File: src/rtl/inst_fetch_queue.sv
`default_nettype none
// ============================================================================
// Module   : inst_fetch_queue
// Brief    : Instruction fetch unit with a circular prefetch queue. Issues one
//            outstanding word request at a time, queues returned words with
//            their addresses, and flushes/restarts on redirect. A request
//            made stale by a redirect is finished and its data dropped.
// Revision : 1.0 - initial release
// ============================================================================
module inst_fetch_queue #(
   parameter int          DEPTH    = 4,
   parameter logic [31:0] RESET_PC = 32'h0000_0000
) (
   input  logic                     clk,
   input  logic                     reset,
   input  logic                     redirect,
   input  logic [31:0]              redirect_pc,
   output logic                     imem_req,
   output logic [31:0]              imem_addr,
   input  logic                     imem_ack,
   input  logic [31:0]              imem_rdata,
   output logic                     inst_valid,
   input  logic                     inst_ready,
   output logic [31:0]              inst,
   output logic [31:0]              inst_pc,
   output logic [$clog2(DEPTH):0]   count
);

   localparam int                 c_PTR_W   = $clog2(DEPTH);
   localparam logic [c_PTR_W:0]   c_FULL    = (c_PTR_W+1)'(DEPTH);
   localparam logic [c_PTR_W-1:0] c_PTR_ONE = c_PTR_W'(1);

   typedef enum logic [1:0] {
      S_IDLE    = 2'd0,
      S_REQ     = 2'd1,
      S_DISCARD = 2'd2
   } state_t;

   state_t               r_state;
   state_t               w_state_nxt;
   logic [31:0]          r_fetch_pc;
   logic [31:0]          w_fetch_pc_nxt;
   logic [31:0]          r_req_addr;
   logic [c_PTR_W:0]     r_count;
   logic [c_PTR_W:0]     w_count_nxt;
   logic [c_PTR_W-1:0]   r_rd_ptr;
   logic [c_PTR_W-1:0]   r_wr_ptr;
   logic [31:0]          r_mem_data [DEPTH];
   logic [31:0]          r_mem_pc   [DEPTH];
   logic                 w_push;
   logic                 w_pop;
   logic                 w_valid;
   logic [31:0]          w_redirect_target;

   // Redirect overrides both queue operations in the same cycle.
   assign w_push            = (r_state == S_REQ) && imem_ack && !redirect;
   assign w_valid           = (r_count != '0);
   assign w_pop             = w_valid && inst_ready && !redirect;
   assign w_redirect_target = redirect_pc & 32'hFFFF_FFFC;

   // Next occupancy and next fetch address.
   always_comb begin
      w_count_nxt    = r_count;
      w_fetch_pc_nxt = r_fetch_pc;
      if (redirect) begin
         w_count_nxt    = '0;
         w_fetch_pc_nxt = w_redirect_target;
      end else begin
         w_count_nxt = r_count + {{c_PTR_W{1'b0}}, w_push} - {{c_PTR_W{1'b0}}, w_pop};
         if (w_push) begin
            w_fetch_pc_nxt = r_fetch_pc + 32'd4;
         end
      end
   end

   // FSM state register.
   always_ff @(posedge clk or negedge reset) begin
      if (!reset) begin
         r_state <= S_IDLE;
      end else begin
         r_state <= w_state_nxt;
      end
   end

   // FSM next-state and request output.
   always_comb begin
      w_state_nxt = r_state;
      imem_req    = 1'b0;
      case (r_state)
         S_IDLE: begin
            if (!redirect && (r_count < c_FULL)) begin
               w_state_nxt = S_REQ;
            end
         end
         S_REQ: begin
            imem_req = 1'b1;
            if (redirect) begin
               w_state_nxt = imem_ack ? S_IDLE : S_DISCARD;
            end else if (imem_ack) begin
               w_state_nxt = (w_count_nxt < c_FULL) ? S_REQ : S_IDLE;
            end
         end
         S_DISCARD: begin
            imem_req = 1'b1;
            if (imem_ack) begin
               w_state_nxt = S_IDLE;
            end
         end
         default: begin
            w_state_nxt = S_IDLE;
         end
      endcase
   end

   // Fetch PC, request address latch, occupancy and queue pointers.
   always_ff @(posedge clk or negedge reset) begin
      if (!reset) begin
         r_fetch_pc <= RESET_PC;
         r_req_addr <= RESET_PC;
         r_count    <= '0;
         r_rd_ptr   <= '0;
         r_wr_ptr   <= '0;
      end else begin
         r_fetch_pc <= w_fetch_pc_nxt;
         r_count    <= w_count_nxt;
         // The address only moves when a new request starts, so a stale
         // request keeps its address while a redirect retargets fetch_pc.
         if (w_state_nxt == S_REQ) begin
            r_req_addr <= w_fetch_pc_nxt;
         end
         if (redirect) begin
            r_rd_ptr <= '0;
            r_wr_ptr <= '0;
         end else begin
            if (w_push) r_wr_ptr <= r_wr_ptr + c_PTR_ONE;
            if (w_pop)  r_rd_ptr <= r_rd_ptr + c_PTR_ONE;
         end
      end
   end

   // Queue storage write; contents are only observed through valid entries.
   always_ff @(posedge clk) begin
      if (w_push) begin
         r_mem_data[r_wr_ptr] <= imem_rdata;
         r_mem_pc[r_wr_ptr]   <= r_fetch_pc;
      end
   end

   assign imem_addr  = r_req_addr;
   assign count      = r_count;
   assign inst_valid = w_valid;
   // Empty queue presents zeros rather than stale or uninitialised storage.
   assign inst       = w_valid ? r_mem_data[r_rd_ptr] : 32'h0;
   assign inst_pc    = w_valid ? r_mem_pc[r_rd_ptr]   : 32'h0;

endmodule
`default_nettype wire

File: config.mk
export PLATFORM = asap7
export DESIGN_NAME = inst_fetch_queue
export DESIGN_NICKNAME = d
export VERILOG_FILES = /design/src/rtl/inst_fetch_queue.sv
export SDC_FILE = /design/constraint.sdc
export NUM_CORES = 1
export LEC_CHECK = 0
export BUFFER_PORTS_ARGS = -buffer_cell BUFx4_ASAP7_75t_R
export CAP_MARGIN = 40
export CORE_MARGIN = 2
export CORE_UTILIZATION = 60
export CORNER = TC
export DETAILED_ROUTE_END_ITERATION = 8
export GPL_TIMING_DRIVEN = 0
export HOLD_SLACK_MARGIN = 15.0
export PLACE_DENSITY = 0.82
export SLEW_MARGIN = 30
export SYNTH_ARGS = -nofsm -noshare
export SYNTH_HDL_FRONTEND = slang
export SYNTH_SLANG_ARGS = --single-unit
export TNS_END_PERCENT = 30
File: constraint.sdc
# times in ps, capacitances in fF
create_clock -name clk -period 670 [get_ports clk]
set_clock_uncertainty 15 [all_clocks]
set_input_delay 0 -clock clk [delete_from_list [all_inputs] [get_ports clk]]
set_output_delay 0 -clock clk [all_outputs]
set_load 10 [all_outputs]
==> results_dict.tcl, run 1 <==
set metrics [dict create \
    status "completed" \
    fp-row-count 71 \
    netlist_area_sq_um 226 \
    hold_class "in -> reg" \
    cp_top_family "simple AND/OR/NAND/NOR gates" \
    clockBufferDepth 3 \
    drc_errors 0 \
    tns_ps 0 \
    fmax_ghz 1.86 \
    fillers 1532 \
    p_leak_nw 272 \
    initial_core_util_pct 61.1 \
    regArea_sq_um 102 \
    critPathSlowestCell "DFFASRHQNx1" \
    viasPerCell 7.28 \
    critPathKind "reg -> reg" \
    root_buffer "BUFx4" \
    fin_util_pct 79.3 \
    num_antenna_cells 0 \
    drt-pass1-iter-count 4 \
    relSlewSlack_pct 46.9 \
    setup.worst_path.start_class "flop" \
    cp_max_fo 10 \
    grt_max_degree 74 \
    synthTopCellsByCount "256 x DFFHQNx1, 209 x NAND2x1, 182 x AO21x1" \
    finalNetCount 2540 \
    cts.sinks 329 \
    worstPathRequired_ps 733 \
    rsz0062_at_grt "no" \
    maxCapViolCount 0 \
    drive_gt1_share_pct 52.3 \
    multi_input_area_sq_um 105 \
    path_clk_slew_ps 16 \
    ff2ff_path_depth 13 \
    final-setup-viol-count 0 \
    finalWirelength_microns 6260 \
    cp-endpoint "imem_addr[20]" \
    r2r-end "imem_addr[20]" \
    port-buffer-count 166 \
    max_stage_delay_ps 64 \
    yosysTopAreaCellShare_pct 33.0 \
    clock_latency_ps 101 \
    fin_crit_sh_pct 80.2 \
    cp.arrival_ps 600 \
    synthToLayoutAreaGrowth_pct 29.8 \
    routedWlPerCell_microns 2.37 \
    synth_top_cell_by_area "DFFHQNx1" \
    worst_pin_slew_ps 170 \
    hpwl_microns 3840 \
    ff2ff_setup_slack_ps 132 \
    numCtsBuffers 41 \
    ys_top_cells_by_area "DFFHQNx1 33%, DFFASRHQNx1 12%, NAND2x1 8.1%, OA21x2 7.2%, AO21x1 7.0%" \
    grt_pass1_wl_microns 9440 \
    critical_path.startpoint "count[1]" \
    grt.total_usage_pct 13.0 \
    die_y_microns 23.4 \
    pwr_density_cell_nw_per_um2 9330 \
    drv_slew 0 \
    die_x_microns 23.4 \
    overflow 0 \
    synthArstFlopShare_pct 22.2 \
    num_io_pins 170 \
    final_hold_viol_count 0 \
    timing.critical_path.buf_inv 3 \
    htree_num_levels 2 \
    ir_worst_vdd_v 0.00344 \
    coreArea_sq_um 371 \
    yosys_warnings 1 \
    vias 19200 \
    fin_crit_ps 538 \
    detail-route-antenna-nets 0 \
    synth-seq-cells 329 \
    cp.depth 13 \
    dieArea_sq_um 549 \
    crit_chain "INVx1 > OR3x1 > NAND2x1 > XNOR2x2 > NAND3x1 > FAx1 > XNOR2x2 > OR4x1 > BUFx3 > NAND2x1 > BUFx2 > AND2x2 > AO21x1" \
    avgSynthCellArea_sq_um 0.131 \
    cts_tree "done" \
    yosysMostFrequentCell "DFFHQNx1" \
    crit_path_end_kind "flop" \
    yosysSeqAreaShare_pct 45.2 \
    crit-reg2reg-launch "count[1]" \
    dr.first_iter.drc_count 469 \
    synth_cell_types 31 \
    gp_congestion 0.561 \
    ys.flop_type "DFFHQNx1" \
    grt_pass1_vias 17800 \
    syn_inst 1732 \
]
## cells by family after synthesis
| group | count (synthesis) | synth area share, % |
|---|---|---|
| buffers and inverters | 326 | 8.27 |
| AOI/OAI and AO/OA | 548 | 24.9 |
| and+or+nand+nor | 503 | 19.8 |
| adders and majority gates | 1 | 0.0901 |
| other | 1 | 0.0193 |
| xor gates and xnor gates | 24 | 1.71 |
| DFF | 329 | 45.2 |
## area by class of cell
cell class | count | share of cell area [%]
tap | 142 | 1.41
timing repair buffer | 623 | 17.2
buffer | 149 | 3.73
inverter | 177 | 2.64
multi-input combinational | 1076 | 35.8
sequential | 329 | 34.8
clock inverter | 4 | 0.0793
tie | 73 | 1.09
clock buffer | 69 | 3.26
## worst reg2reg max path, stage delays in order (launching register included)
cell and delay [ps]:
DFFASRHQNx1 64, INVx1 24, OR3x1 52, NAND2x1 30, XNOR2x2 43, NAND3x1 24
FAx1 26, XNOR2x2 35, OR4x1 40, BUFx3 29, NAND2x1 36, BUFx2 45
AND2x2 32, AO21x1 18
## worst min path at each step
stage | start | endpoint | slack (ps) | cells past startpoint
4_1_cts | redirect_pc[24] | r_fetch_pc[24] | -25 | 7
6_report | imem_rdata[10] | r_mem_data[3][10] | 20 | 8
2_1_floorplan | reset | count[0] | -36 | 0
3_3_place_gp | redirect_pc[24] | r_fetch_pc[24] | 16 | 3
5_1_grt | imem_rdata[30] | r_mem_data[2][30] | 15 | 8
3_5_place_dp | redirect_pc[28] | r_fetch_pc[28] | 16 | 3
## per-layer routing
metal / wire length, microns / vias up / track usage, % / part of all wire (%)
M1: - / 7085 / - / -
M2: 2050 / 10200 / 28.6 / 33
M3: 3180 / 1784 / 27.8 / 51
M4: 871 / 197 / 4.03 / 14
M5: 168 / 2 / 2.68 / 2.7
M6: 0 / 0 / 0 / 0
M7: 0 / - / 0 / 0
## through the flow
step	power (mW)	cell area (sq um)	instances	hold WS (ps)	worst slack (ps)
floorplan	1.93	230	1804	-36.2	165
global placement	2.18	251	2112	15.5	165
detailed placement	2.19	251	2112	15.7	160
CTS	2.72	293	2623	-25.0	151
global route	2.81	294	2642	15.1	127
finish	2.74	294	2642	20.1	132
## power by group
group	total, mW	internal (mW)	switching, mW	leakage, nW
sequential	0.997	0.867	0.129	69.8
combinational	1.28	0.582	0.693	190
clock	0.472	0.260	0.213	12.5
total	2.74	1.71	1.04	272
## registers in the layout (all words and copies together), names as in the netlist
name,cells
r_rd_ptr,2
r_mem_data,128
r_fetch_pc,32
r_state,2
count,3
r_wr_ptr,2
r_mem_pc,128
imem_addr,32
## cell usage in the layout, fill, tap and decap left out, types with 18 or more instances in the layout
master,synthesis,final
AND2x2,146,146
AND3x1,18,18
AO21x1,182,182
AOI21x1,63,63
BUFx2,144,615
BUFx4,0,171
BUFx8,0,40
DFFASRHQNx1,73,73
DFFHQNx1,256,256
INVx1,176,178
NAND2x1,209,209
NOR2x1,73,73
OA211x2,130,130
OA21x2,159,159
OR3x1,18,18
OR4x1,18,18
TIEHIx1,1,73
## repair_timing
action	CTS	global route
endpoints found under the hold margin	270	10
hold buffers	438	19
setup buffers	0	0
endpoints found under the setup margin	0	0
No activity file was read; power rests on OpenSTA's default activity.
==> run 2, diff against run 1 <==
- CORE_UTILIZATION: 60 -> 54
- PLACE_DENSITY: 0.82 -> 0.78
- clock period: 670 -> 480 ps (I/O delays scaled with it)
==> results_dict.tcl, run 2 (synthesized netlist as in run 1, its figures left out) <==
set metrics [dict create \
    final_cell_count_no_fill 2659 \
    drive_gt1_share_pct 52.7 \
    worst_pin_slew_ps 190 \
    worstPathRequired_ps 543 \
    numCtsBuffers 41 \
    cp.arrival_ps 540 \
    root_buffer "BUFx4" \
    grt.total_usage_pct 11.8 \
    max_stage_delay_ps 66 \
    viasPerCell 7.12 \
    holdPathEnd "r_mem_data[3][10]" \
    fin_crit_sh_pct 99.4 \
    drt-pass1-iter-count 5 \
    holdCritStartpoint "imem_rdata[10]" \
    initial_core_util_pct 54.8 \
    final_common_cell "BUFx2" \
    die_y_microns 24.5 \
    setup_ws_ps 2.83 \
    min_path_cells 8 \
    finalNetCount 2557 \
    maxCapViolCount 0 \
    overflow 0 \
    r2r-end "imem_addr[30]" \
    routedWlPerCell_microns 2.30 \
    clockBufferDepth 3 \
    cp.depth 13 \
    finalWirelength_microns 6110 \
    setup.worst_path.start_class "flop" \
    final_hold_viol_count 0 \
    final-setup-viol-count 0 \
    coreArea_sq_um 413 \
    internal_power_mw 2.37 \
    hold_class "in -> reg" \
    clkPwrFrac_pct 16.3 \
    grt_pass1_wl_microns 9150 \
    die_x_microns 24.5 \
    dieArea_sq_um 599 \
    ir_worst_vdd_v 0.00509 \
    top_regs "r_mem_data: 128 flops, r_mem_pc: 128 flops" \
    tns_ps 0 \
    design_power_total_mw 3.81 \
    detail-route-antenna-nets 0 \
    dp_slack_ps -39.5 \
    fmax_ghz 2.10 \
    num_antenna_cells 0 \
    crit-reg2reg-launch "count[2]" \
    crit_path_end_kind "flop" \
    combPwrFrac_pct 47.3 \
    cp_max_fo 10 \
    relSlewSlack_pct 40.6 \
    path_clk_slew_ps 15 \
    post-place-cells 2120 \
    fillers 1897 \
    grt_pass1_vias 17300 \
    cts_tree "done" \
    timing.critical_path.buf_inv 3 \
    drc_errors 0 \
    swShare_pct 37.8 \
    clock_latency_ps 103 \
    pwr_density_cell_nw_per_um2 12900 \
    fp-row-count 75 \
    whs_ps 19.4 \
    ff2ff_path_depth 13 \
    port-buffer-count 166 \
    status "completed" \
    drv_slew 0 \
    gp_congestion 0.579 \
    ff2ff_setup_slack_ps 3 \
    multi_input_area_sq_um 106 \
    dr.first_iter.drc_count 412 \
    crit_chain "INVx2 > OR3x2 > NAND2x2 > XNOR2x2 > NAND3x2 > FAx1 > XNOR2x2 > OR4x1 > BUFx6f > NAND2x2 > BUFx6f > AND2x2 > AO21x1" \
    num_io_pins 170 \
    synthToLayoutAreaGrowth_pct 30.4 \
    critPathKind "reg -> reg" \
    vias 18900 \
    cp_top_family "simple AND/OR/NAND/NOR gates" \
    hpwl_microns 3880 \
    p_leak_nw 274 \
    htree_num_levels 2 \
    grt_max_degree 74 \
    cts.sinks 329 \
    pwr-share-seq_pct 36.4 \
    regArea_sq_um 102 \
    critPathSlowestCell "DFFASRHQNx1" \
    fin_crit_ps 477 \
    final_cell_mix "618 x BUFx2, 256 x DFFHQNx1, 207 x NAND2x1" \
    switching_power_mw 1.44 \
]
-- run 2: worst register-to-register path, delay by kind of cell, from the launching register on --
kind                       cells  stage delay, ps
adders and majority gates      1              23
xor gates and xnor gates       2              79
buffers and inverters          3              69
DFF                            1              66
AOI/OAI and AO/OA              1              19
and+or+nand+nor                6             180
-- run 2: worst max-delay path by stage --
stage / to / startpoint / slack, ps
after detailed placement: imem_addr[21] / count[2] / -39
final: imem_addr[30] / count[2] / 3
after floorplan: imem_addr[21] / count[1] / 2
after global placement: imem_addr[30] / count[2] / -38
after global routing: imem_addr[30] / count[2] / -4
after CTS: imem_addr[0] / count[2] / 5
-- run 2: area by class of cell --
cell class,count,area share (%)
Multi-Input combinational cell,1076,35.8
Sequential cell,329,34.7
Timing Repair Buffer,640,17.5
Buffer,149,3.78
Clock buffer,60,2.92
Inverter,177,2.65
Tap cell,150,1.48
Tie cell,73,1.08
Clock inverter,5,0.104
-- run 2: timing repair --
| item | in CTS | in global routing |
|---|---|---|
| hold buffers | 439 | 28 |
| hold endpoints to repair | 275 | 13 |
| endpoints found under the setup margin | 32 | 31 |
| setup buffers | 7 | 0 |
| pin swaps | 2 | 3 |
| cloned | 0 | 0 |
-- run 2: power by group through the flow --
stage               combinational [mW]  clock (mW)  sequential [mW]
finish                            1.80       0.621             1.39
global route                      1.86       0.649             1.40
CTS                               1.78       0.619             1.38
detailed placement                1.65           0             1.41
global placement                  1.64           0             1.41
floorplan                         1.30           0             1.39
-- run 2: through the flow --
stage	util, %	area [sq um]
finish	71.4	295
floorplan	-	230
global route	71.4	295
global placement	60.7	251
CTS	70.9	293
detailed placement	60.7	251
-- run 2: routing by layer --
metal / track usage [%] / wire, microns / vias up / share of wire (%)
M7: 0 / 0 / - / 0
M6: 0 / 0 / 0 / 0
M5: 2.40 / 182 / 0 / 3.0
M4: 3.37 / 756 / 187 / 12
M3: 25.3 / 3080 / 1415 / 50
M2: 26.3 / 2090 / 10200 / 34
M1: - / - / 7109 / -
